This run uses the ASAP7 PDK with modified .lib files. The gates' delay, capacitance and power values were changed, so the results differ from those of the original ASAP7. The other PDK files (.lef, .gds, wire RC) are unchanged.

$ cat config.mk
export PLATFORM = asap7
export DESIGN_NAME = newbyte_lane_assembler
export DESIGN_NICKNAME = d
export VERILOG_FILES = /design/src/rtl/newbyte_lane_assembler.sv
export SDC_FILE = /design/constraint.sdc
export NUM_CORES = 1
export LEC_CHECK = 0
export BC_NLDM_LIB_FILES = /design/modified/asap7sc7p5t_AO_RVT_FF_nldm_211120.lib /design/modified/asap7sc7p5t_INVBUF_RVT_FF_nldm_220122.lib /design/modified/asap7sc7p5t_OA_RVT_FF_nldm_211120.lib /design/modified/asap7sc7p5t_SIMPLE_RVT_FF_nldm_211120.lib /design/modified/asap7sc7p5t_SEQ_RVT_FF_nldm_220123.lib
export BUFFER_PORTS_ARGS = -buffer_cell BUFx4_ASAP7_75t_R
export CAP_MARGIN = 0
export CORE_AREA = 2.5 2.5 14.6 14.8
export CORNER = BC
export CTS_CLUSTER_DIAMETER = 8
export DETAILED_ROUTE_END_ITERATION = 16
export DIE_AREA = 0 0 17.1 17.3
export PLACE_DENSITY = 0.74
export RECOVER_POWER = 50
export SYNTH_ARGS = -nofsm -noshare
export SYNTH_HDL_FRONTEND = slang
export SYNTH_SLANG_ARGS = --single-unit
$ cat constraint.sdc
# times in ps, capacitances in fF
create_clock -name phi3 -period 339 [get_ports phi3]
set_input_delay 67.8 -clock phi3 [delete_from_list [all_inputs] [get_ports phi3]]
set_output_delay 67.8 -clock phi3 [all_outputs]
set_load 1 [all_outputs]
$ cat src/rtl/newbyte_lane_assembler.sv
`default_nettype none
// ============================================================================
// Module  : newbyte_lane_assembler
// Brief   : Routes a byte stream into NDEST lane-assembled word registers with
//           registered strobes, per-destination lane counters and completion.
// Revision: 1.0 - initial release
// ============================================================================
module newbyte_lane_assembler #(
  parameter int NLANE = 4,
  parameter int BW    = 8,
  parameter int NDEST = 2
) (
  input  logic                                  phi3,
  input  logic                                  reset,
  input  logic                                  byte_in_valid,
  input  logic [BW-1:0]                         byte_in,
  input  logic [((NDEST > 1) ? $clog2(NDEST) : 1)-1:0] dest,
  input  logic [$clog2(NLANE)-1:0]              lane,
  input  logic                                  auto_lane,
  input  logic                                  pass,
  input  logic                                  flush,
  output logic [NDEST*NLANE-1:0]                strobe,
  output logic [NDEST*NLANE*BW-1:0]             word,
  output logic [NDEST*NLANE-1:0]                lane_mask,
  output logic [NDEST-1:0]                      word_valid,
  output logic [NDEST-1:0]                      overwrite_err
);

  localparam int LW = $clog2(NLANE);
  localparam int DW = (NDEST > 1) ? $clog2(NDEST) : 1;

  logic [BW-1:0]    r_word   [NDEST][NLANE];
  logic [NLANE-1:0] r_mask   [NDEST];
  logic [NLANE-1:0] r_strobe [NDEST];
  logic [LW-1:0]    r_cnt    [NDEST];
  logic [NDEST-1:0] r_word_valid;
  logic [NDEST-1:0] r_overwrite;

  logic             w_dest_ok;
  logic             w_accept;
  logic [LW-1:0]    w_lane;
  logic [NLANE-1:0] w_onehot;
  logic [NLANE-1:0] w_mask_cur;
  logic             w_full;
  logic             w_overwrite;

  // Non-power-of-two NDEST leaves dest codes with no backing register.
  assign w_dest_ok   = ({1'b0, dest} < (DW+1)'(NDEST));
  assign w_accept    = byte_in_valid & ~pass & ~flush & w_dest_ok;
  assign w_lane      = auto_lane ? r_cnt[dest] : lane;
  assign w_onehot    = NLANE'(1) << w_lane;
  assign w_mask_cur  = r_mask[dest];
  assign w_full      = &(w_mask_cur | w_onehot);
  assign w_overwrite = |(w_mask_cur & w_onehot);

  always_ff @(posedge phi3 or posedge reset) begin
    if (reset) begin
      for (int d = 0; d < NDEST; d++) begin
        for (int k = 0; k < NLANE; k++) r_word[d][k] <= '0;
        r_mask[d]   <= '0;
        r_strobe[d] <= '0;
        r_cnt[d]    <= '0;
      end
      r_word_valid <= '0;
      r_overwrite  <= '0;
    end else begin
      for (int d = 0; d < NDEST; d++) r_strobe[d] <= '0;
      r_word_valid <= '0;
      r_overwrite  <= '0;
      if (flush) begin
        // Abort partial words only; assembled data stays visible.
        for (int d = 0; d < NDEST; d++) begin
          r_mask[d] <= '0;
          r_cnt[d]  <= '0;
        end
      end else if (w_accept) begin
        r_word[dest][w_lane] <= byte_in;
        r_strobe[dest]       <= w_onehot;
        r_overwrite[dest]    <= w_overwrite;
        if (w_full) begin
          r_mask[dest]       <= '0;
          r_cnt[dest]        <= '0;
          r_word_valid[dest] <= 1'b1;
        end else begin
          r_mask[dest] <= w_mask_cur | w_onehot;
          r_cnt[dest]  <= w_lane + 1'b1;
        end
      end
    end
  end

  for (genvar d = 0; d < NDEST; d++) begin : g_dest
    assign strobe[d*NLANE +: NLANE]    = r_strobe[d];
    assign lane_mask[d*NLANE +: NLANE] = r_mask[d];
    for (genvar k = 0; k < NLANE; k++) begin : g_lane
      assign word[(d*NLANE+k)*BW +: BW] = r_word[d][k];
    end
  end

  assign word_valid    = r_word_valid;
  assign overwrite_err = r_overwrite;

endmodule
`default_nettype wire

$ cat asap7_excerpts/config.mk
# From asap7/config.mk (excerpt)
# A value set with ?= is a default, which the design's own settings replace.
export DONT_USE_CELLS          = *x1p*_ASAP7* *xp*_ASAP7*
export DONT_USE_CELLS          += SDF* ICG*
export IO_PLACER_H             ?= M4
export IO_PLACER_V             ?= M5
export MIN_ROUTING_LAYER       ?= M2
export MIN_CLK_ROUTING_LAYER   ?= M4
export MAX_ROUTING_LAYER       ?= M7
$ cat asap7_excerpts/tech.lef
# From asap7/lef/asap7_tech_1x_201209.lef (excerpt)
LAYER M2
  TYPE ROUTING ;
  DIRECTION HORIZONTAL ;
  WIDTH 0.018 ;
  PITCH 0.045 0.036 ;
END M2
LAYER M3
  TYPE ROUTING ;
  DIRECTION VERTICAL ;
  PITCH 0.036 ;
  WIDTH 0.018 ;
END M3
LAYER M4
  TYPE ROUTING ;
  DIRECTION HORIZONTAL ;
  PITCH 0.048 ;
  WIDTH 0.024 ;
END M4
LAYER M5
  TYPE ROUTING ;
  DIRECTION VERTICAL ;
  PITCH 0.048 ;
  WIDTH 0.024 ;
END M5
LAYER M6
  TYPE ROUTING ;
  DIRECTION HORIZONTAL ;
  PITCH 0.064 ;
  WIDTH 0.032 ;
END M6
LAYER M7
  TYPE ROUTING ;
  DIRECTION VERTICAL ;
  PITCH 0.064 ;
  WIDTH 0.032 ;
  TYPE ROUTING ;
  DIRECTION VERTICAL ;
END M7
# From asap7/lef/asap7sc7p5t_28_R_1x_220121a.lef (excerpt)
SITE asap7sc7p5t
  CLASS CORE ;
  SIZE 0.054 BY 0.270 ;
END asap7sc7p5t
$ cat asap7_excerpts/setRC.tcl
# From asap7/setRC.tcl (excerpt)
# kohm/um and fF/um, for estimates until the routed wires are extracted.
set_layer_rc -layer M2 -resistance 4.62311E-02 -capacitance 1.84542E-01
set_layer_rc -layer M3 -resistance 3.63251E-02 -capacitance 1.53955E-01
set_layer_rc -layer M4 -resistance 2.03083E-02 -capacitance 1.89434E-01
set_layer_rc -layer M5 -resistance 1.93005E-02 -capacitance 1.71593E-01
set_layer_rc -layer M6 -resistance 1.18619E-02 -capacitance 1.76146E-01
set_layer_rc -layer M7 -resistance 1.25311E-02 -capacitance 1.47030E-01
set_wire_rc -signal -resistance 3.23151E-02 -capacitance 1.73323E-01
set_wire_rc -clock -resistance 5.13971E-02 -capacitance 1.44549E-01
$ cat asap7_excerpts/modified/cells.lib
/* modified .lib (not the original values) */
/* An excerpt, not the whole library; the values are the modified ones that the flow read. It holds,
   for a selection of cell families, the type with the most total area after synthesis of the first
   run. It also covers part of the worst setup path after synthesis of the first run. Delay tables
   are given for some arcs of that path, cut to the rows and columns near its slews and loads. Of an
   arc's conditions, only those that set its delay on the path are kept. Further tables are
   examples, with their first few index points only. Units and nominal conditions, the same in each
   file, are given once. Other cells, attributes and tables are omitted. */
/* /design/modified/asap7sc7p5t_AO_RVT_FF_nldm_211120.lib (modified) */
library (asap7sc7p5t_AO_RVT_FF_nldm_211120) {
  delay_model : table_lookup;
  capacitive_load_unit (1,ff);
  leakage_power_unit : "1pW";
  time_unit : "1ps";
  voltage_unit : "1V";
  nom_voltage : 0.77;
  lu_table_template (delay_template_7x7_x1) {
    variable_1 : input_net_transition;
    variable_2 : total_output_net_capacitance;
  }
  cell (AO32x1_ASAP7_75t_R) {
    area : 0.11664;
    leakage_power () {
      value : 29.1777;
    }
    pin (Y) {
      direction : output;
      function : "(A1 * A2 * A3) + (B1 * B2)";
    }
    pin (A1) {
      direction : input;
      capacitance : 0.511458;
    }
    pin (A2) {
      direction : input;
      capacitance : 0.432158;
    }
    pin (A3) {
      direction : input;
      capacitance : 0.476052;
    }
    pin (B1) {
      direction : input;
      capacitance : 0.447036;
    }
    pin (B2) {
      direction : input;
      capacitance : 0.407642;
    }
  }
  cell (AOI211x1_ASAP7_75t_R) {
    area : 0.17496;
    pin (Y) {
      direction : output;
      function : "(!A1 * !B * !C) + (!A2 * !B * !C)";
      timing () {
        related_pin : "B";
        timing_sense : negative_unate;
        timing_type : combinational;
        when : "(!A1 * A2 * !C)";
        cell_fall (delay_template_7x7_x1) {
          index_1 ("10, 20");
          index_2 ("2.88, 5.76");
          values ( \
            "15.1393, 22.8393", \
            "18.8139, 26.5289" \
          );
        }
      }
    }
    pin (A1) {
      direction : input;
      capacitance : 0.842508;
    }
    pin (A2) {
      direction : input;
      capacitance : 0.91724;
    }
    pin (B) {
      direction : input;
      capacitance : 0.897067;
    }
    pin (C) {
      direction : input;
      capacitance : 0.974906;
    }
  }
}
/* /design/modified/asap7sc7p5t_INVBUF_RVT_FF_nldm_220122.lib (modified) */
library (asap7sc7p5t_INVBUF_RVT_FF_nldm_211120) {
  lu_table_template (delay_template_7x7_x1) {
    variable_1 : input_net_transition;
    variable_2 : total_output_net_capacitance;
  }
  cell (BUFx2_ASAP7_75t_R) {
    area : 0.0729;
    leakage_power () {
      value : 60.0152;
    }
    pin (Y) {
      direction : output;
      function : "A";
    }
    pin (A) {
      direction : input;
      capacitance : 0.588583;
    }
  }
  cell (BUFx3_ASAP7_75t_R) {
    area : 0.08748;
    pin (Y) {
      direction : output;
      function : "A";
      timing () {
        related_pin : "A";
        timing_sense : positive_unate;
        timing_type : combinational;
        cell_fall (delay_template_7x7_x1) {
          index_1 ("10, 20, 40");
          index_2 ("1.44, 2.88, 5.76, 11.52");
          values ( \
            "13.2376, 14.7848, 17.386, 21.9936", \
            "16.1986, 17.742, 20.3482, 24.9681", \
            "20.5986, 22.2658, 24.9875, 29.6983" \
          );
        }
      }
    }
    pin (A) {
      direction : input;
      capacitance : 0.707383;
    }
  }
  cell (INVx1_ASAP7_75t_R) {
    area : 0.04374;
    leakage_power () {
      value : 16.3081;
    }
    pin (Y) {
      direction : output;
      function : "!A";
      timing () {
        related_pin : "A";
        timing_sense : negative_unate;
        timing_type : combinational;
        cell_rise (delay_template_7x7_x1) {
          index_1 ("10, 20, 40");
          index_2 ("0.72, 1.44, 2.88");
          values ( \
            "8.26634, 10.9655, 15.7353", \
            "10.8579, 14.4433, 20.0929", \
            "14.4782, 19.2327, 26.8009" \
          );
        }
      }
    }
    pin (A) {
      direction : input;
      capacitance : 0.567484;
    }
  }
}
/* /design/modified/asap7sc7p5t_OA_RVT_FF_nldm_211120.lib (modified) */
library (asap7sc7p5t_OA_RVT_FF_nldm_211120) {
  lu_table_template (delay_template_7x7_x1) {
    variable_1 : input_net_transition;
    variable_2 : total_output_net_capacitance;
  }
  power_lut_template (power_template_7x7_x1) {
    variable_1 : input_transition_time;
    variable_2 : total_output_net_capacitance;
  }
  cell (OA21x2_ASAP7_75t_R) {
    area : 0.10206;
    leakage_power () {
      value : 43.8054;
    }
    pin (Y) {
      direction : output;
      function : "(A1 * B) + (A2 * B)";
      timing () {
        related_pin : "B";
        timing_sense : positive_unate;
        timing_type : combinational;
        when : "(A1 * A2)";
        cell_fall (delay_template_7x7_x1) {
          index_1 ("5, 10, 20");
          index_2 ("1.44, 2.88");
          values ( \
            "19.2003, 22.4095", \
            "21.7682, 24.9377", \
            "26.4768, 29.7037" \
          );
        }
      }
      internal_power () {
        related_pin : "B";
        when : "(!A1 * A2)";
        rise_power (power_template_7x7_x1) {
          index_1 ("5, 10, 20");
          index_2 ("1.44, 2.88");
          values ( \
            "0.141504, 0.148052", \
            "0.137659, 0.143773", \
            "0.134559, 0.138934" \
          );
        }
      }
    }
    pin (A1) {
      direction : input;
      capacitance : 0.624541;
    }
    pin (A2) {
      direction : input;
      capacitance : 0.654975;
    }
    pin (B) {
      direction : input;
      capacitance : 0.642684;
    }
  }
}
/* /design/modified/asap7sc7p5t_SIMPLE_RVT_FF_nldm_211120.lib (modified) */
library (asap7sc7p5t_SIMPLE_RVT_FF_nldm_250407) {
  lu_table_template (delay_template_7x7) {
    variable_1 : input_net_transition;
    variable_2 : total_output_net_capacitance;
  }
  power_lut_template (power_template_7x7) {
    variable_1 : input_transition_time;
    variable_2 : total_output_net_capacitance;
  }
  cell (AND2x2_ASAP7_75t_R) {
    area : 0.08748;
    cell_leakage_power : 69.456;
    leakage_power () {
      value : 69.456;
    }
    pin (Y) {
      direction : output;
      function : "(A * B)";
      timing () {
        related_pin : "A";
        timing_sense : positive_unate;
        timing_type : combinational;
        cell_rise (delay_template_7x7) {
          index_1 ("5, 10, 20");
          index_2 ("1.44, 2.88, 5.76");
          values ( \
            "14.6598, 17.17, 21.5001", \
            "15.6383, 18.1461, 22.4705", \
            "17.3846, 19.9057, 24.2429" \
          );
        }
      }
    }
    pin (A) {
      direction : input;
      capacitance : 0.424145;
    }
    pin (B) {
      direction : input;
      capacitance : 0.432758;
    }
  }
  cell (NAND2x1_ASAP7_75t_R) {
    area : 0.08748;
    cell_leakage_power : 45.2741;
    leakage_power () {
      value : 45.2741;
    }
    pin (Y) {
      direction : output;
      function : "(!A) + (!B)";
      timing () {
        related_pin : "A";
        timing_sense : negative_unate;
        timing_type : combinational;
        cell_rise (delay_template_7x7) {
          index_1 ("5, 10, 20");
          index_2 ("0.72, 1.44");
          values ( \
            "6.66925, 8.39119", \
            "8.07882, 9.81105", \
            "10.5731, 12.6342" \
          );
        }
      }
    }
    pin (A) {
      direction : input;
      capacitance : 1.06819;
    }
    pin (B) {
      direction : input;
      capacitance : 1.06974;
    }
  }
  cell (NOR2x1_ASAP7_75t_R) {
    area : 0.08748;
    cell_leakage_power : 25.6888;
    leakage_power () {
      value : 25.6888;
    }
    pin (Y) {
      direction : output;
      function : "(!A * !B)";
      timing () {
        related_pin : "A";
        timing_sense : negative_unate;
        timing_type : combinational;
        cell_rise (delay_template_7x7) {
          index_1 ("5, 10, 20");
          index_2 ("0.72, 1.44, 2.88");
          values ( \
            "10.1594, 12.9879, 18.5201", \
            "11.9842, 14.903, 20.4629", \
            "14.3352, 17.8152, 23.9932" \
          );
        }
      }
    }
    pin (A) {
      direction : input;
      capacitance : 0.871552;
    }
    pin (B) {
      direction : input;
      capacitance : 0.883352;
    }
  }
  cell (OR2x2_ASAP7_75t_R) {
    area : 0.08748;
    cell_leakage_power : 49.1275;
    leakage_power () {
      value : 49.1275;
    }
    pin (Y) {
      direction : output;
      function : "(A) + (B)";
      internal_power () {
        related_pin : "B";
        rise_power (power_template_7x7) {
          index_1 ("5, 10");
          index_2 ("1.44, 2.88, 5.76");
          values ( \
            "0.399738, 0.419363, 0.437306", \
            "0.388246, 0.406872, 0.426001" \
          );
        }
      }
    }
    pin (A) {
      direction : input;
      capacitance : 0.562637;
    }
    pin (B) {
      direction : input;
      capacitance : 0.560601;
    }
  }
  cell (OR3x2_ASAP7_75t_R) {
    area : 0.10206;
    pin (Y) {
      direction : output;
      function : "(A) + (B) + (C)";
      timing () {
        related_pin : "B";
        timing_sense : positive_unate;
        timing_type : combinational;
        cell_fall (delay_template_7x7) {
          index_1 ("5, 10, 20, 40");
          index_2 ("5.76, 11.52");
          values ( \
            "49.2074, 61.5759", \
            "50.8669, 63.2404", \
            "54.3607, 66.7345", \
            "61.037, 73.4414" \
          );
        }
      }
    }
    pin (A) {
      direction : input;
      capacitance : 0.64148;
    }
    pin (B) {
      direction : input;
      capacitance : 0.600871;
    }
    pin (C) {
      direction : input;
      capacitance : 0.63054;
    }
  }
  cell (TIEHIx1_ASAP7_75t_R) {
    area : 0.04374;
    cell_leakage_power : 0.484314;
    leakage_power () {
      value : 0.484314;
    }
    pin (H) {
      direction : output;
      function : "1";
    }
  }
  cell (XNOR2x2_ASAP7_75t_R) {
    area : 0.16038;
    cell_leakage_power : 109.599;
    leakage_power () {
      value : 109.599;
    }
    pin (Y) {
      direction : output;
      function : "(A * B) + (!A * !B)";
      timing () {
        related_pin : "A";
        timing_sense : non_unate;
        timing_type : combinational;
        cell_rise (delay_template_7x7) {
          index_1 ("5, 10, 20");
          index_2 ("1.44, 2.88");
          values ( \
            "27.9927, 31.0536", \
            "29.5524, 32.6207", \
            "32.2824, 35.3468" \
          );
        }
      }
    }
    pin (A) {
      direction : input;
      capacitance : 1.14717;
    }
    pin (B) {
      direction : input;
      capacitance : 1.0752;
    }
  }
}
/* /design/modified/asap7sc7p5t_SEQ_RVT_FF_nldm_220123.lib (modified) */
library (asap7sc7p5t_SEQ_RVT_FF_nldm_220123) {
  lu_table_template (delay_template_7x7) {
    variable_1 : input_net_transition;
    variable_2 : total_output_net_capacitance;
  }
  power_lut_template (passive_power_template_7x1) {
    variable_1 : input_transition_time;
  }
  cell (DFFASRHQNx1_ASAP7_75t_R) {
    area : 0.37908;
    leakage_power () {
      value : 95.3355;
    }
    pin (QN) {
      direction : output;
      function : "IQN";
      timing () {
        related_pin : "CLK";
        timing_sense : non_unate;
        timing_type : rising_edge;
        cell_rise (delay_template_7x7) {
          index_1 ("5, 10, 20");
          index_2 ("0.72, 1.44, 2.88");
          values ( \
            "32.1412, 35.2139, 40.2857", \
            "33.4593, 36.5409, 41.6151", \
            "35.8151, 38.897, 43.9708" \
          );
        }
      }
    }
    pin (CLK) {
      direction : input;
      capacitance : 0.467931;
      internal_power () {
        when : "(!D * !RESETN * !SETN * !QN)";
        rise_power (passive_power_template_7x1) {
          index_1 ("5, 10, 20");
          values ( \
            "0.24084, 0.237355, 0.23398" \
          );
        }
      }
    }
    pin (D) {
      direction : input;
      capacitance : 0.579789;
    }
    pin (RESETN) {
      direction : input;
      capacitance : 0.746705;
    }
    pin (SETN) {
      direction : input;
      capacitance : 1.08295;
    }
    ff (IQN,IQNN) {
      clear : "!SETN";
      clocked_on : "CLK";
      next_state : "!D";
      preset : "!RESETN";
    }
  }
}
Results with the modified .lib:
Word level (Yosys, flattened, before mapping):

Cells that the tools add are included.

* register bits: 88
* bits in latches: 0
* bits in writable memories: 0
* ROM bits: 0
* bits of input ports: 17
* logic and storage cells: 78
* memories: 0

* add/subtract/negate cells: 1
* multiply operators: 0
* divide/modulo/power cells: 0
* magnitude comparators: 6
* eq/ne operators: 0
* shift operators: 1
* multiplexer cells: 33
* bitwise logic cells: 14
* reduce and logical (&&, ||, !) cells: 7

Operators by type and width (number)
* $bwmux W64: 1
* $mux W8: 6
* $demux W32 S1: 1
* $mux W32: 1
* $mux W4: 7
* $mux W2: 10
* $and A8 B8 Y8: 2
* $demux W8 S2: 1
* $and A4 B4 Y4: 2
* $bwmux W8: 1
* $not A8 Y8: 1
* $bwmux W4: 1
* $demux W4 S1: 1
* $not A4 Y4: 1
* $or A4 B4 Y4: 1
* $reduce_and A4 Y1: 1
* $reduce_or A4 Y1: 1
* $shl A1 B2 Y4 const A: 1
* $ge A3 B3 Y1 const B: 1
* $logic_and A1 B1 Y1: 3
* $lt A3 B1 Y1 const B: 1
* $not A2 Y3: 1
* $add A2 B1 Y2 const B: 1
* $and A1 B1 Y1: 2
* other kinds (12): 13

Depth between registers and ports, before layout:

Gate-level depths: netlist of the first run.

* depth in word-level cells: 13
* mapped depth: 8
* depth with buffers taken out: 6

Least setup slack after synthesis of the first run:

Ideal clock, no wire load.

* path type: input port to flip-flop
* start: input auto_lane
* end: register r_word, in the netlist word[16]
* library setup time: 5.2 ps
* arrival: 288.7 ps
* setup slack: 45.1 ps
* stages on the path: 8
* path through: BUFx2 -> INVx1 -> AOI211x1 -> OR2x2 -> BUFx3 -> OR3x2 -> OR2x2 -> OA21x2

* longest elaborated chain between the ends: 9

Ends and longest elaborated chain
* from (decl): RTL line 19 `input logic auto_lane,`
* $mux W2 (*): RTL line 50 `assign w_lane = auto_lane ? r_cnt[dest] : lane;`
* $not A2 Y3 (not written as such) (*): RTL line 77 `r_word[dest][w_lane] <= byte_in;`
* $ge A3 B3 Y1 (not written as such) or $lt A3 B1 Y1 (tied branches): RTL line 77
* $logic_and A1 B1 Y1 (not written as such): RTL line 77
* $mux W8 (not written as such): RTL line 77
* $demux W8 S2 (*): RTL line 77
* $mux W32 (not written as such) (*): RTL line 77
* $demux W32 S1 (*): RTL line 77
* $bwmux W64 (*): RTL line 77
* to (signal, indexed assignment): RTL line 77
* to (decl): RTL line 32 `logic [BW-1:0] r_word [NDEST][NLANE];`

Every way passes the cells marked *; elsewhere a longest branch is shown, timed or not.
A chain may end at the register's enable or synchronous reset.

Final worst setup path of the first run:

* start: input dest
* end: register r_mask, in the netlist lane_mask[5]

* longest elaborated chain between the ends: 11

Ends and longest elaborated chain
* from (decl): RTL line 17 `input logic [((NDEST > 1) ? $clog2(NDEST) : 1)-1:0] dest,`
* $not A1 Y2 (not written as such) (*)
* $mux W2 (not written as such) (3 in a row): RTL line 50
* $mux W2: RTL line 50
* $shl A1 B2 Y4: RTL line 51 `assign w_onehot = NLANE'(1) << w_lane;`
* $or A4 B4 Y4: RTL line 53, 85
* $reduce_and A4 Y1 or $bwmux W8 (tied branches): RTL line 53, 85
* $mux W8 (*): RTL line 80 `if (w_full) begin`
* $mux W8 (*): RTL line 76 `end else if (w_accept) begin`
* $mux W8 (*): RTL line 70 `if (flush) begin`
* to (signal, indexed assignment): RTL line 85 `r_mask[dest] <= w_mask_cur | w_onehot;`
* to (decl): RTL line 33 `logic [NLANE-1:0] r_mask [NDEST];`

Every way passes the cells marked *; elsewhere a longest branch is shown, timed or not. The select of a mux whose other input is x is not followed.

Use of the excerpt's cells after synthesis of the first run:

Cells by type
* DFFASRHQNx1: number 88, area of all instances 33.359 sq um
* OA21x2: number 67, area of all instances 6.838 sq um
* OR2x2: number 66, area of all instances 5.774 sq um
* INVx1: number 94, area of all instances 4.112 sq um
* AND2x2: number 13, area of all instances 1.137 sq um
* AO32x1: number 8, area of all instances 0.933 sq um
* NOR2x1: number 10, area of all instances 0.875 sq um
* OR3x2: number 8, area of all instances 0.816 sq um
* AOI211x1: number 2, area of all instances 0.350 sq um
* NAND2x1: number 4, area of all instances 0.350 sq um
* XNOR2x2: number 1, area of all instances 0.160 sq um
* BUFx2: number 2, area of all instances 0.146 sq um
* BUFx3: number 1, area of all instances 0.087 sq um
* TIEHIx1: number 1, area of all instances 0.044 sq um
* other types (13): number 47, area of all instances 4.738 sq um
* total: number 412, area of all instances 59.720 sq um

Cell delays on the worst setup path before layout of the first run:

Ideal clock, no wire load.

* path type: input port to flip-flop
* arrival at the input port: 67.8 ps

Arc by arc
* BUFx2: pins A to Y, transitions fall to fall, input transition 0.0 ps, fanout 8, load 6.12 fF, arc delay 17.5 ps, output arrival 85.3 ps
* INVx1: pins A to Y, transitions fall to rise, input transition 17.4 ps, fanout 3, load 1.74 fF, arc delay 14.7 ps, output arrival 100.0 ps
* AOI211x1: pins B to Y, transitions rise to fall, input transition 18.5 ps, fanout 5, load 4.63 fF, arc delay 23.0 ps, output arrival 122.9 ps
* OR2x2: pins A to Y, transitions fall to fall, input transition 58.6 ps, fanout 1, load 0.71 fF, arc delay 38.2 ps, output arrival 161.1 ps
* BUFx3: pins A to Y, transitions fall to fall, input transition 11.6 ps, fanout 9, load 5.58 fF, arc delay 17.7 ps, output arrival 178.8 ps
* OR3x2: pins B to Y, transitions fall to fall, input transition 12.0 ps, fanout 9, load 6.63 fF, arc delay 53.4 ps, output arrival 232.2 ps
* OR2x2: pins B to Y, transitions fall to fall, input transition 36.8 ps, fanout 1, load 0.64 fF, arc delay 36.2 ps, output arrival 268.5 ps
* OA21x2: pins B to Y, transitions fall to fall, input transition 10.8 ps, fanout 1, load 0.58 fF, arc delay 20.3 ps, output arrival 288.7 ps

* arrival: 288.7 ps
* data required time: 333.8 ps
* setup slack: 45.1 ps

Results with the modified .lib:
==> results.md, run 1 <==
| Metric | This run | Unit |
|:---|:---|:---|
| Number of unique standard cell types used by synthesis | 27 | - |
| Kind of launch point of the worst setup path | input port | - |
| Final instance count without filler cells | 699 | - |
| RSZ-0062 raised after global routing | false | - |
| Pre-Repair DR Iteration Count | 2 | - |
| Net switching fraction of the power | 38.17 | % |
| Post-layout worst setup margin | 74.14 | ps |
| Floorplan die height | 17.30 | um |
| Floorplan die area | 295.8 | sq um |
| Cell Pwr Density | 10310 | nW/um^2 |
| Nature of the critical path endpoint | flip-flop | - |
| Number of max-cap violations | 0 | - |
| Aggregate global routing overflow | 0 | - |
| VDD IR-drop max | 2403 | uV |
| TritonCTS clock tree | done | - |
| Maximum number of pins on one net before global-route repair | 89 | - |
| Setup slack, reg-to-reg | 78 | ps |
| Pin slew with the least headroom to its limit | 301.1 | ps |
| Reg-to-Reg End | lane_mask[5] | - |
| Floorplan core area | 143.1 | sq um |
| Number of warnings printed during yosys synthesis | 1 | - |
| Die X-Extent | 17.10 | um |
| Highest layer used for signal routing | M5 | - |
| Netlist area before placement | 59.72 | sq um |
| Post-route clock skew | 3.822 | ps |
| Wire length of the first global-routing pass | 2.220 | mm |
| Portion of total power attributed to sequential cells | 42.1 | % |
| Via density | 6.112 | - |
| Share of layout cells above drive strength 1 | 46.81 | % |
| Dpl ws | 28.73 | ps |
| Xor/xnor share of the synthesized area | 0.2686 | % |
| Hold Path Sink | r_cnt[2] | - |
| Area added between synthesis and finish | 29.69 | % |
| Hold Path Cell Cnt | 1 | - |
| Number of ports placed on the die boundary | 101 | - |
| Number of vias after detailed routing | 4272 | - |
| Number of synthesized register bits | 88 | - |
| Placed wire-length estimate after detailed placement | 1.111 | mm |
| GRT Util Overall | 5.977 | % |
| Number of hold-slack violations in the final timing report | 0 | - |
| Wire length on M3 | 656 | um |
| Post-placement cell area | 76.17 | sq um |
| Internal power | 0.4937 | mW |
| Maximum level of the CTS H-tree | 3 | - |
| Largest area contributor in the netlist | DFFASRHQNx1 | - |
| Combinational fraction of design power | 37.5 | % |
| DRC | 0 | - |
| Antenna diodes | 0 | - |
| Number of instances in the placed design | 685 | - |
| Final critical-path share of the clock period | 78.13 | % |
| Final Max Slew Viols | 0 | - |
| Post-route total power | 0.7986 | mW |
| Util after Layout | 54.14 | % |
| Post-CTS repair timing setup buffer count | 0 | - |
| Synth Area per Inst | 0.1450 | sq um |
| Commonest cells after routing, fill and taps aside | BUFx4 (109), INVx1 (95), DFFASRHQNx1 (88), TIEHIx1 (88), OA21x2 (67) | - |
| Minimum hold slack | 45.51 | ps |
| Reported net switching power | 0.3048 | mW |
| Simple-gate share of the synthesized area | 17.55 | % |
| Most common cell after layout, fill and taps aside | BUFx4 | - |
| Crit Path Class | input port to flip-flop | - |
| Clock insertion delay at the later pin of the skew report | 46 | ps |
| Total wire length | 1.445 | mm |
| Vias in the first global route | 3930 | - |
| Setup total negative slack | 0 | ps |
| Period minus WS final | 264.9 | ps |
| Post-route ant nets | 0 | - |
| TritonCTS Buffers | 9 | - |
| Crit path required time | 372 | ps |
| Result of the run | complete, no violations | - |
| Max-slew headroom | 5.893 | % |
| Critical path data arrival time | 298 | ps |
| Number of instances in the synthesized netlist | 412 | - |
| Total of buffers placed on input and output ports | 100 | - |
| Clock power frac | 20.4 | % |
| Routed length on M4 | 198 | um |
| Share of the yosys chip area belonging to registers | 55.86 | % |
| Placer Congestion | 0.5585 | - |
| Final Instance Area | 77.45 | sq um |
| Synth top area share | 55.86 | % |
| Number of cells on the worst reg-to-reg path | 6 | - |
| Startpoint of the worst register-to-register path | r_cnt[3] | - |
| Clock-pin slew on the worst setup and hold paths | 17 | ps |
| Effective utilization at floorplan | 41.75 | % |
| Resize count post-CTS | 0 | - |
| Clock Tree Buf Depth | 2 | - |
| Count of nets after finishing | 625 | - |
| Biggest area contributors in the synthesized netlist | DFFASRHQNx1 (56%), OA21x2 (11%), OR2x2 (9.7%) | - |
| Final setup viols | 0 | - |
| Detail-routed net length per standard cell | 2.067 | um |
| Post-synthesis share of cell area spent on full adders, half adders and majority gates | 0 | % |
| Drt first-iter violations | 112 | - |
| Source of the worst hold timing path | r_cnt[2] | - |
| Buffer cell driving the clock tree root | BUFx4 | - |
| M2 Routed Length | 531 | um |
| Static leakage power | 20.31 | nW |
| Compound-cell area share of the yosys netlist | 17.50 | % |
| Largest fanout of any net on the critical path | 10 | - |
| Number of sinks handled by clock tree synthesis | 88 | - |
| Path class of the lowest-slack min-delay path | flip-flop to flip-flop | - |
| FMAX | 3.776 | GHz |
| CTS Hold Bufs | 0 | - |
| Std cell rows | 44 | - |
| Dominant combinational cell family by area after synthesis | simple AND/OR/NAND/NOR gates | - |
==> kinds of logic (layout without fill, tap and decap cells) <==
family | count (synthesis) | count (layout)
AOI/OAI and AO/OA | 98 | 98
xor gates and xnor gates | 1 | 1
buffers and inverters | 107 | 219
DFF | 88 | 88
other | 1 | 88
and+or+nand+nor | 117 | 117
==> cell usage after synthesis <==
cell type	number
XNOR2x2	1
OAI22x1	1
BUFx6f	1
AO32x1	8
AO21x1	8
INVx4	5
TIEHIx1	1
INVx1	94
AOI21x1	3
NOR2x2	1
OR3x1	11
AND3x1	3
OR3x2	8
DFFASRHQNx1	88
OA21x2	67
OA211x2	6
INVx3	4
NOR2x1	10
AOI211x1	2
BUFx3	1
NAND2x1	4
AND2x2	13
AOI221x1	1
NOR3x1	1
OR2x2	66
OAI21x1	2
BUFx2	2
==> power by group through the flow <==
| stage | Combinational (mW) | Clock, mW | Sequential [mW] |
|---|---|---|---|
| floorplan | 0.172 | 0 | 0.341 |
| global placement | 0.302 | 0 | 0.341 |
| detailed placement | 0.305 | 0 | 0.342 |
| CTS | 0.307 | 0.167 | 0.336 |
| global route | 0.324 | 0.178 | 0.340 |
| finish | 0.299 | 0.163 | 0.336 |
==> critical path, stage by stage <==
cell      delay, ps
BUFx4            21
OA21x2           34
AO21x1           39
OA211x2          66
AOI221x1         27
OA211x2          41
==> flip-flops by register name, indices dropped and copies added, names as in the netlist <==
signal,count
r_cnt,4
word_valid,2
strobe,8
lane_mask,8
word,64
overwrite_err,2
==> metal layers <==
layer,GRT usage [%],vias up
M1,-,1581
M2,12.56,2344
M3,11.56,288
M4,3.082,59
M5,1.976,0
M6,0,0
M7,0,-
==> worst max-delay path by stage <==
stage / from / endpoint / slack (ps) / cells after the start
floorplan: auto_lane / word[16] / 45 / 8
global placement: dest / lane_mask[4] / 32 / 6
detailed placement: dest / lane_mask[5] / 29 / 6
CTS: dest / lane_mask[5] / 77 / 6
global route: r_cnt[3] / lane_mask[5] / 70 / 6
finish: dest / lane_mask[5] / 74 / 6
==> final cells by class <==
| class | instances | area (sq um) |
|---|---|---|
| repair buffers | 102 | 10.37 |
| inverters | 103 | 4.841 |
| tie cells | 88 | 3.849 |
| fillers | 765 | 65.61 |
| clock buffers | 10 | 1.094 |
| flip-flops and latches | 88 | 33.36 |
| clock inverters | 4 | 0.2770 |
| well taps | 88 | 2.566 |
| multi-input cells | 216 | 21.10 |
Note: power is estimated with default switching activity, not from simulation.
==> run 2, diff against run 1 <==
==> constraint.sdc (replaced) <==
# times in ps, capacitances in fF
create_clock -name phi3 -period 265 [get_ports phi3]
set_input_delay 53 -clock phi3 [delete_from_list [all_inputs] [get_ports phi3]]
set_output_delay 53 -clock phi3 [all_outputs]
set_load 1 [all_outputs]
Results with the modified .lib:
==> run 2 against run 1 <==
Effect of this change: register-to-register slack worse by 64 ps; via count grew 3.7%; sequential power up 28%; non-clock buffer count rose by 17; wire length increased by 1.2%; power is 31% higher; sequential share of layout area shrank 1.0 points; critical path depth down 1; setup slack worse by 60 ps; final cell count increased by 2.6%; clock power rose by 38%; critical path type is now flip-flop to flip-flop; largest cell class unchanged.
==> results.md, run 2 (same netlist as run 1, synthesis figures left out) <==
| Metric | This run | Unit |
|:---|:---|:---|
| Startpoint of the worst register-to-register path | r_cnt[2] | - |
| Critical path data arrival time | 284 | ps |
| Crit Path Class | flip-flop to flip-flop | - |
| Number of sinks handled by clock tree synthesis | 88 | - |
| Post-route clock skew | 2.621 | ps |
| Clock Tree Buf Depth | 2 | - |
| Number of ports placed on the die boundary | 101 | - |
| Final setup viols | 0 | - |
| Post-route ant nets | 0 | - |
| Crit path required time | 298 | ps |
| Post-route total power | 1.044 | mW |
| Die X-Extent | 17.10 | um |
| Source of the worst hold timing path | flush | - |
| CTS Hold Bufs | 0 | - |
| Reported net switching power | 0.3935 | mW |
| Resize count post-CTS | 0 | - |
| Commonest cells after routing, fill and taps aside | BUFx4 (109), INVx1 (94), DFFASRHQNx1 (88), TIEHIx1 (88), OA21x2 (67) | - |
| Total wire length | 1.462 | mm |
| Post-placement cell area | 77.78 | sq um |
| RSZ-0062 raised after global routing | false | - |
| Portion of total power attributed to sequential cells | 41.1 | % |
| TritonCTS clock tree | done | - |
| Std cell rows | 44 | - |
| Number of vias after detailed routing | 4430 | - |
| Internal power | 0.6504 | mW |
| Antenna diodes | 0 | - |
| Effective utilization at floorplan | 41.75 | % |
| Clock-pin slew on the worst setup and hold paths | 17 | ps |
| Net switching fraction of the power | 37.69 | % |
| Floorplan die height | 17.30 | um |
| Pre-Repair DR Iteration Count | 4 | - |
| Cell Pwr Density | 13160 | nW/um^2 |
| FMAX | 3.984 | GHz |
| Via density | 6.179 | - |
| Number of max-cap violations | 0 | - |
| VDD IR-drop max | 2867 | uV |
| Floorplan die area | 295.8 | sq um |
| Final critical-path share of the clock period | 94.72 | % |
| TritonCTS Buffers | 9 | - |
| Drt first-iter violations | 74 | - |
| Buffer cell driving the clock tree root | BUFx4 | - |
| Total of buffers placed on input and output ports | 100 | - |
| GRT Util Overall | 6.008 | % |
| Number of cells on the worst reg-to-reg path | 5 | - |
| Setup slack, reg-to-reg | 14 | ps |
| Wire length of the first global-routing pass | 2.253 | mm |
| Placer Congestion | 0.5395 | - |
| Critical path endpoint | word[36] | - |
| Maximum number of pins on one net before global-route repair | 89 | - |
| Aggregate global routing overflow | 0 | - |
| Number of flip-flops under the largest register name | 64 | - |
| Result of the run | complete, no violations | - |
| Share of layout cells above drive strength 1 | 48.49 | % |
| Clock insertion delay at the later pin of the skew report | 45 | ps |
| Vias in the first global route | 4061 | - |
| DRC | 0 | - |
| Detail-routed net length per standard cell | 2.039 | um |
| Crit-path slowest cell | OR3x2 | - |
| Largest stage delay, worst path | 62 | ps |
| Critical path launch point | r_cnt[2] | - |
| Number of hold-slack violations in the final timing report | 0 | - |
| Largest fanout of any net on the critical path | 9 | - |
| Most common cell after layout, fill and taps aside | BUFx4 | - |
| Nature of the critical path endpoint | flip-flop | - |
| Cell chain of the critical path | AOI211x1, OR2x2, OR3x2, INVx4, OA21x2 | - |
| Period minus WS final | 251.0 | ps |
| Count of nets after finishing | 642 | - |
| Maximum level of the CTS H-tree | 3 | - |
| Kind of launch point of the worst setup path | flip-flop | - |
| Pin slew with the least headroom to its limit | 267.4 | ps |
| Final Instance Area | 79.34 | sq um |
| Floorplan core area | 143.1 | sq um |
| Util after Layout | 55.46 | % |
| Post-CTS repair timing setup buffer count | 0 | - |
| Combinational fraction of design power | 37.3 | % |
| Clock power frac | 21.6 | % |
| Max-slew headroom | 16.43 | % |
| Reg-to-Reg End | word[36] | - |
| Area added between synthesis and finish | 32.86 | % |
| Path class of the lowest-slack min-delay path | input port to flip-flop | - |
| Final Max Slew Viols | 0 | - |
| Placed wire-length estimate after detailed placement | 1.139 | mm |
| Static leakage power | 21.74 | nW |
==> run 2: cell count changes in the layout (fill, tap and decap cells not counted), sizes merged <==
cell	previous run	this run
BUF	112	131
INV	107	106
==> run 2: worst max-delay path, delay by kind of cell (launching register included) <==
| kind | cells | cell delay [ps] |
|---|---|---|
| simple gates | 2 | 111 |
| buf+inv | 1 | 21 |
| flops | 1 | 45 |
| compound gates | 2 | 59 |
==> run 2: worst min path at each step <==
stage	endpoint	cells past startpoint
floorplan	r_cnt[2]	1
global placement	r_cnt[2]	1
detailed placement	r_cnt[2]	1
CTS	r_cnt[1]	3
global route	lane_mask[6]	3
finish	lane_mask[6]	3
==> run 2: power groups by stage <==
stage	Clock, mW	Combinational, mW	Sequential (mW)
floorplan	0	0.221	0.436
global route	0.243	0.419	0.434
CTS	0.227	0.399	0.430
global placement	0	0.393	0.437
detailed placement	0	0.396	0.438
finish	0.225	0.389	0.429
==> run 2: per-stage QoR <==
step                worst slack, ps  std cells  setup TNS [ps]  hold WS, ps
global route                  6.351        717               0        36.43
CTS                           16.43        717               0        36.76
global placement             -21.77        702           -1220        44.29
detailed placement           -24.53        702           -1383        44.30
floorplan                    -12.72        499          -380.2        40.81
finish                        13.98        717               0        38.90
==> run 2: routing by layer <==
layer  routed length (um)  up-vias  track usage (%)
M5                     55        0            1.962
M6                      0        0                0
M7                      0        -                0
M4                    186       57            2.614
M2                    539     2436            13.06
M3                    681      321            11.65
M1                      -     1616                -
==> run 2: layout make-up <==
| class | instances | area, sq um |
|---|---|---|
| clock inverter | 3 | 0.2041 |
| sequential | 88 | 33.36 |
| tie | 88 | 3.849 |
| timing repair buffer | 119 | 11.91 |
| clock buffer | 12 | 1.443 |
| tap | 88 | 2.566 |
| fill | 757 | 63.71 |
| inverter | 103 | 4.913 |
| multi-input combinational | 216 | 21.10 |
==> run 3, diff against run 2 <==
==> constraint.sdc (replaced) <==
# times in ps, capacitances in fF
create_clock -name phi3 -period 280 [get_ports phi3]
set_input_delay 56 -clock phi3 [delete_from_list [all_inputs] [get_ports phi3]]
set_output_delay 56 -clock phi3 [all_outputs]
set_load 1 [all_outputs]
Results with the modified .lib:
==> run 3 against run 2 <==
Effect of this change: sequential power decreased by 5.1%; first-iteration DRC count increased by 59%; setup slack better by 25 ps; register-to-register slack better by 25 ps; final cell count stayed put; clock-buffer cell count is 1 higher; utilization is 0.18 points higher; highest routed layer unchanged.
==> results.md, run 3 (same netlist as run 1, synthesis figures left out) <==
| Metric | This run | Unit |
|:---|:---|:---|
| Kind of launch point of the worst setup path | flip-flop | - |
| Crit Path Class | flip-flop to flip-flop | - |
| Floorplan core area | 143.1 | sq um |
| Max-slew headroom | 22.14 | % |
| Number of flip-flops under the largest register name | 64 | - |
| Number of hold-slack violations in the final timing report | 0 | - |
| Floorplan die area | 295.8 | sq um |
| Clock-pin slew on the worst setup and hold paths | 18 | ps |
| TritonCTS clock tree | done | - |
| Std cell rows | 44 | - |
| Cell Pwr Density | 12690 | nW/um^2 |
| Total of buffers placed on input and output ports | 100 | - |
| Fillcell total | 767 | - |
| Dpl ws | -6.278 | ps |
| Worst path top cell family by delay | simple AND/OR/NAND/NOR gates | - |
| Placer Congestion | 0.5239 | - |
| Resize count post-CTS | 0 | - |
| CTS Hold Bufs | 0 | - |
| Maximum number of pins on one net before global-route repair | 76 | - |
| Area occupied by multi-input gates | 21.10 | sq um |
| Post-route clock skew | 2.811 | ps |
| Detail-routed net length per standard cell | 2.043 | um |
| Commonest cells after routing, fill and taps aside | BUFx4 (109), INVx1 (93), DFFASRHQNx1 (88), TIEHIx1 (88), OA21x2 (67) | - |
| Final Max Slew Viols | 0 | - |
| Number of ports placed on the die boundary | 101 | - |
| Crit path required time | 314 | ps |
| Post-route total power | 1.010 | mW |
| Largest stage delay, worst path | 58 | ps |
| CP bufs+invs | 2 | - |
| Largest fanout of any net on the critical path | 9 | - |
| DRC | 0 | - |
| Final critical-path share of the clock period | 85.90 | % |
| Number of sinks handled by clock tree synthesis | 88 | - |
| Final instance count without filler cells | 717 | - |
| VDD IR-drop max | 3095 | uV |
| FMAX | 4.157 | GHz |
| Maximum level of the CTS H-tree | 3 | - |
| Area added between synthesis and finish | 33.30 | % |
| GRT Util Overall | 5.948 | % |
| Total wire length | 1.465 | mm |
| Register cell area after layout | 33.36 | sq um |
| Post-layout worst setup margin | 39.47 | ps |
| Drt first-iter violations | 118 | - |
| Result of the run | complete, no violations | - |
| Clock insertion delay at the later pin of the skew report | 46 | ps |
| Count of nets after finishing | 641 | - |
| Buffer cell driving the clock tree root | BUFx4 | - |
| Effective utilization at floorplan | 41.75 | % |
| Cell chain of the critical path | AND2x2, AOI211x1, BUFx3, NOR2x2, OR3x2, INVx3, OA21x2 | - |
| Post-CTS repair timing setup buffer count | 0 | - |
| Period minus WS final | 240.5 | ps |
| Pin slew with the least headroom to its limit | 249.2 | ps |
| Final setup viols | 0 | - |
| Number of instances in the placed design | 701 | - |
| TritonCTS Buffers | 9 | - |
| Path class of the lowest-slack min-delay path | input port to asynchronous set/reset pin | - |
| Critical path data arrival time | 274 | ps |
| Util after Layout | 55.65 | % |
| Wire length of the first global-routing pass | 2.224 | mm |
| Static leakage power | 22.06 | nW |
| Floorplan die height | 17.30 | um |
| Crit-path slowest cell | OR3x2 | - |
| Clock Tree Buf Depth | 2 | - |
| Share of layout cells above drive strength 1 | 48.65 | % |
| Vias in the first global route | 3933 | - |
| Number of max-cap violations | 0 | - |
| Via density | 6.042 | - |
| Placed wire-length estimate after detailed placement | 1.150 | mm |
| Most common cell after layout, fill and taps aside | BUFx4 | - |
| RSZ-0062 raised after global routing | false | - |
| Pre-Repair DR Iteration Count | 3 | - |
| Post-route ant nets | 0 | - |
| Die X-Extent | 17.10 | um |
| Aggregate global routing overflow | 0 | - |
| Antenna diodes | 0 | - |
| Nature of the critical path endpoint | flip-flop | - |
| Number of vias after detailed routing | 4332 | - |
## run 3: changes by cell type in the layout (fill, tap and decap cells not counted)
| cell | change |
|---|---|
| BUFx6f | +1 |
| BUFx12 | +1 |
| INVx4 | +2 |
| INVx3 | -1 |
| BUFx3 | -2 |
| INVx1 | -1 |
## run 3: area by class of cell
type	count	area share (%)
sequential	88	41.90
clock buffer	13	2.106
multi-input combinational	216	26.50
tap	88	3.223
inverter	103	6.172
clock inverter	3	0.3297
timing repair buffer	118	14.93
tie	88	4.835
## run 3: metrics by stage
stage	hold slack, ps	TNS (ps)	instance area [sq um]
2_1_floorplan	40.81	-0.9946	63.71
3_3_place_gp	45.39	-24.95	77.76
3_5_place_dp	46.30	-43.72	77.76
4_1_cts	27.17	0	79.69
5_1_grt	39.12	0	79.61
6_report	40.38	0	79.61
## run 3: metal layers
metal	vias up	global-route usage (%)	routed length, um
M7	-	0	0
M6	0	0	0
M5	0	1.516	51
M4	57	2.848	171
M3	279	11.58	691
M2	2381	13.00	551
M1	1615	-	-
## run 3: path summary, 6_finish.rpt
kind | start | to | slack [ps] | depth (start not counted)
worst max-delay path | r_cnt[0] | word[58] | 39 | 7
worst min-delay path | reset | lane_mask[0] | 40 | 2
worst max register to register | r_cnt[0] | word[58] | 39 | 7
worst min register to register | r_cnt[2] | r_cnt[2] | 47 | 1
max in group asynchronous | reset | word[57] | 99 | 3
min in group phi3 | flush | lane_mask[6] | 41 | 3
## run 3: where the power goes
group | switching, mW | total (mW) | internal (mW) | leakage [nW]
Sequential | 0.0270 | 0.407 | 0.380 | 4.94
Clock | 0.156 | 0.236 | 0.0799 | 1.04
Combinational | 0.199 | 0.368 | 0.169 | 16.1
Total | 0.382 | 1.01 | 0.628 | 22.1
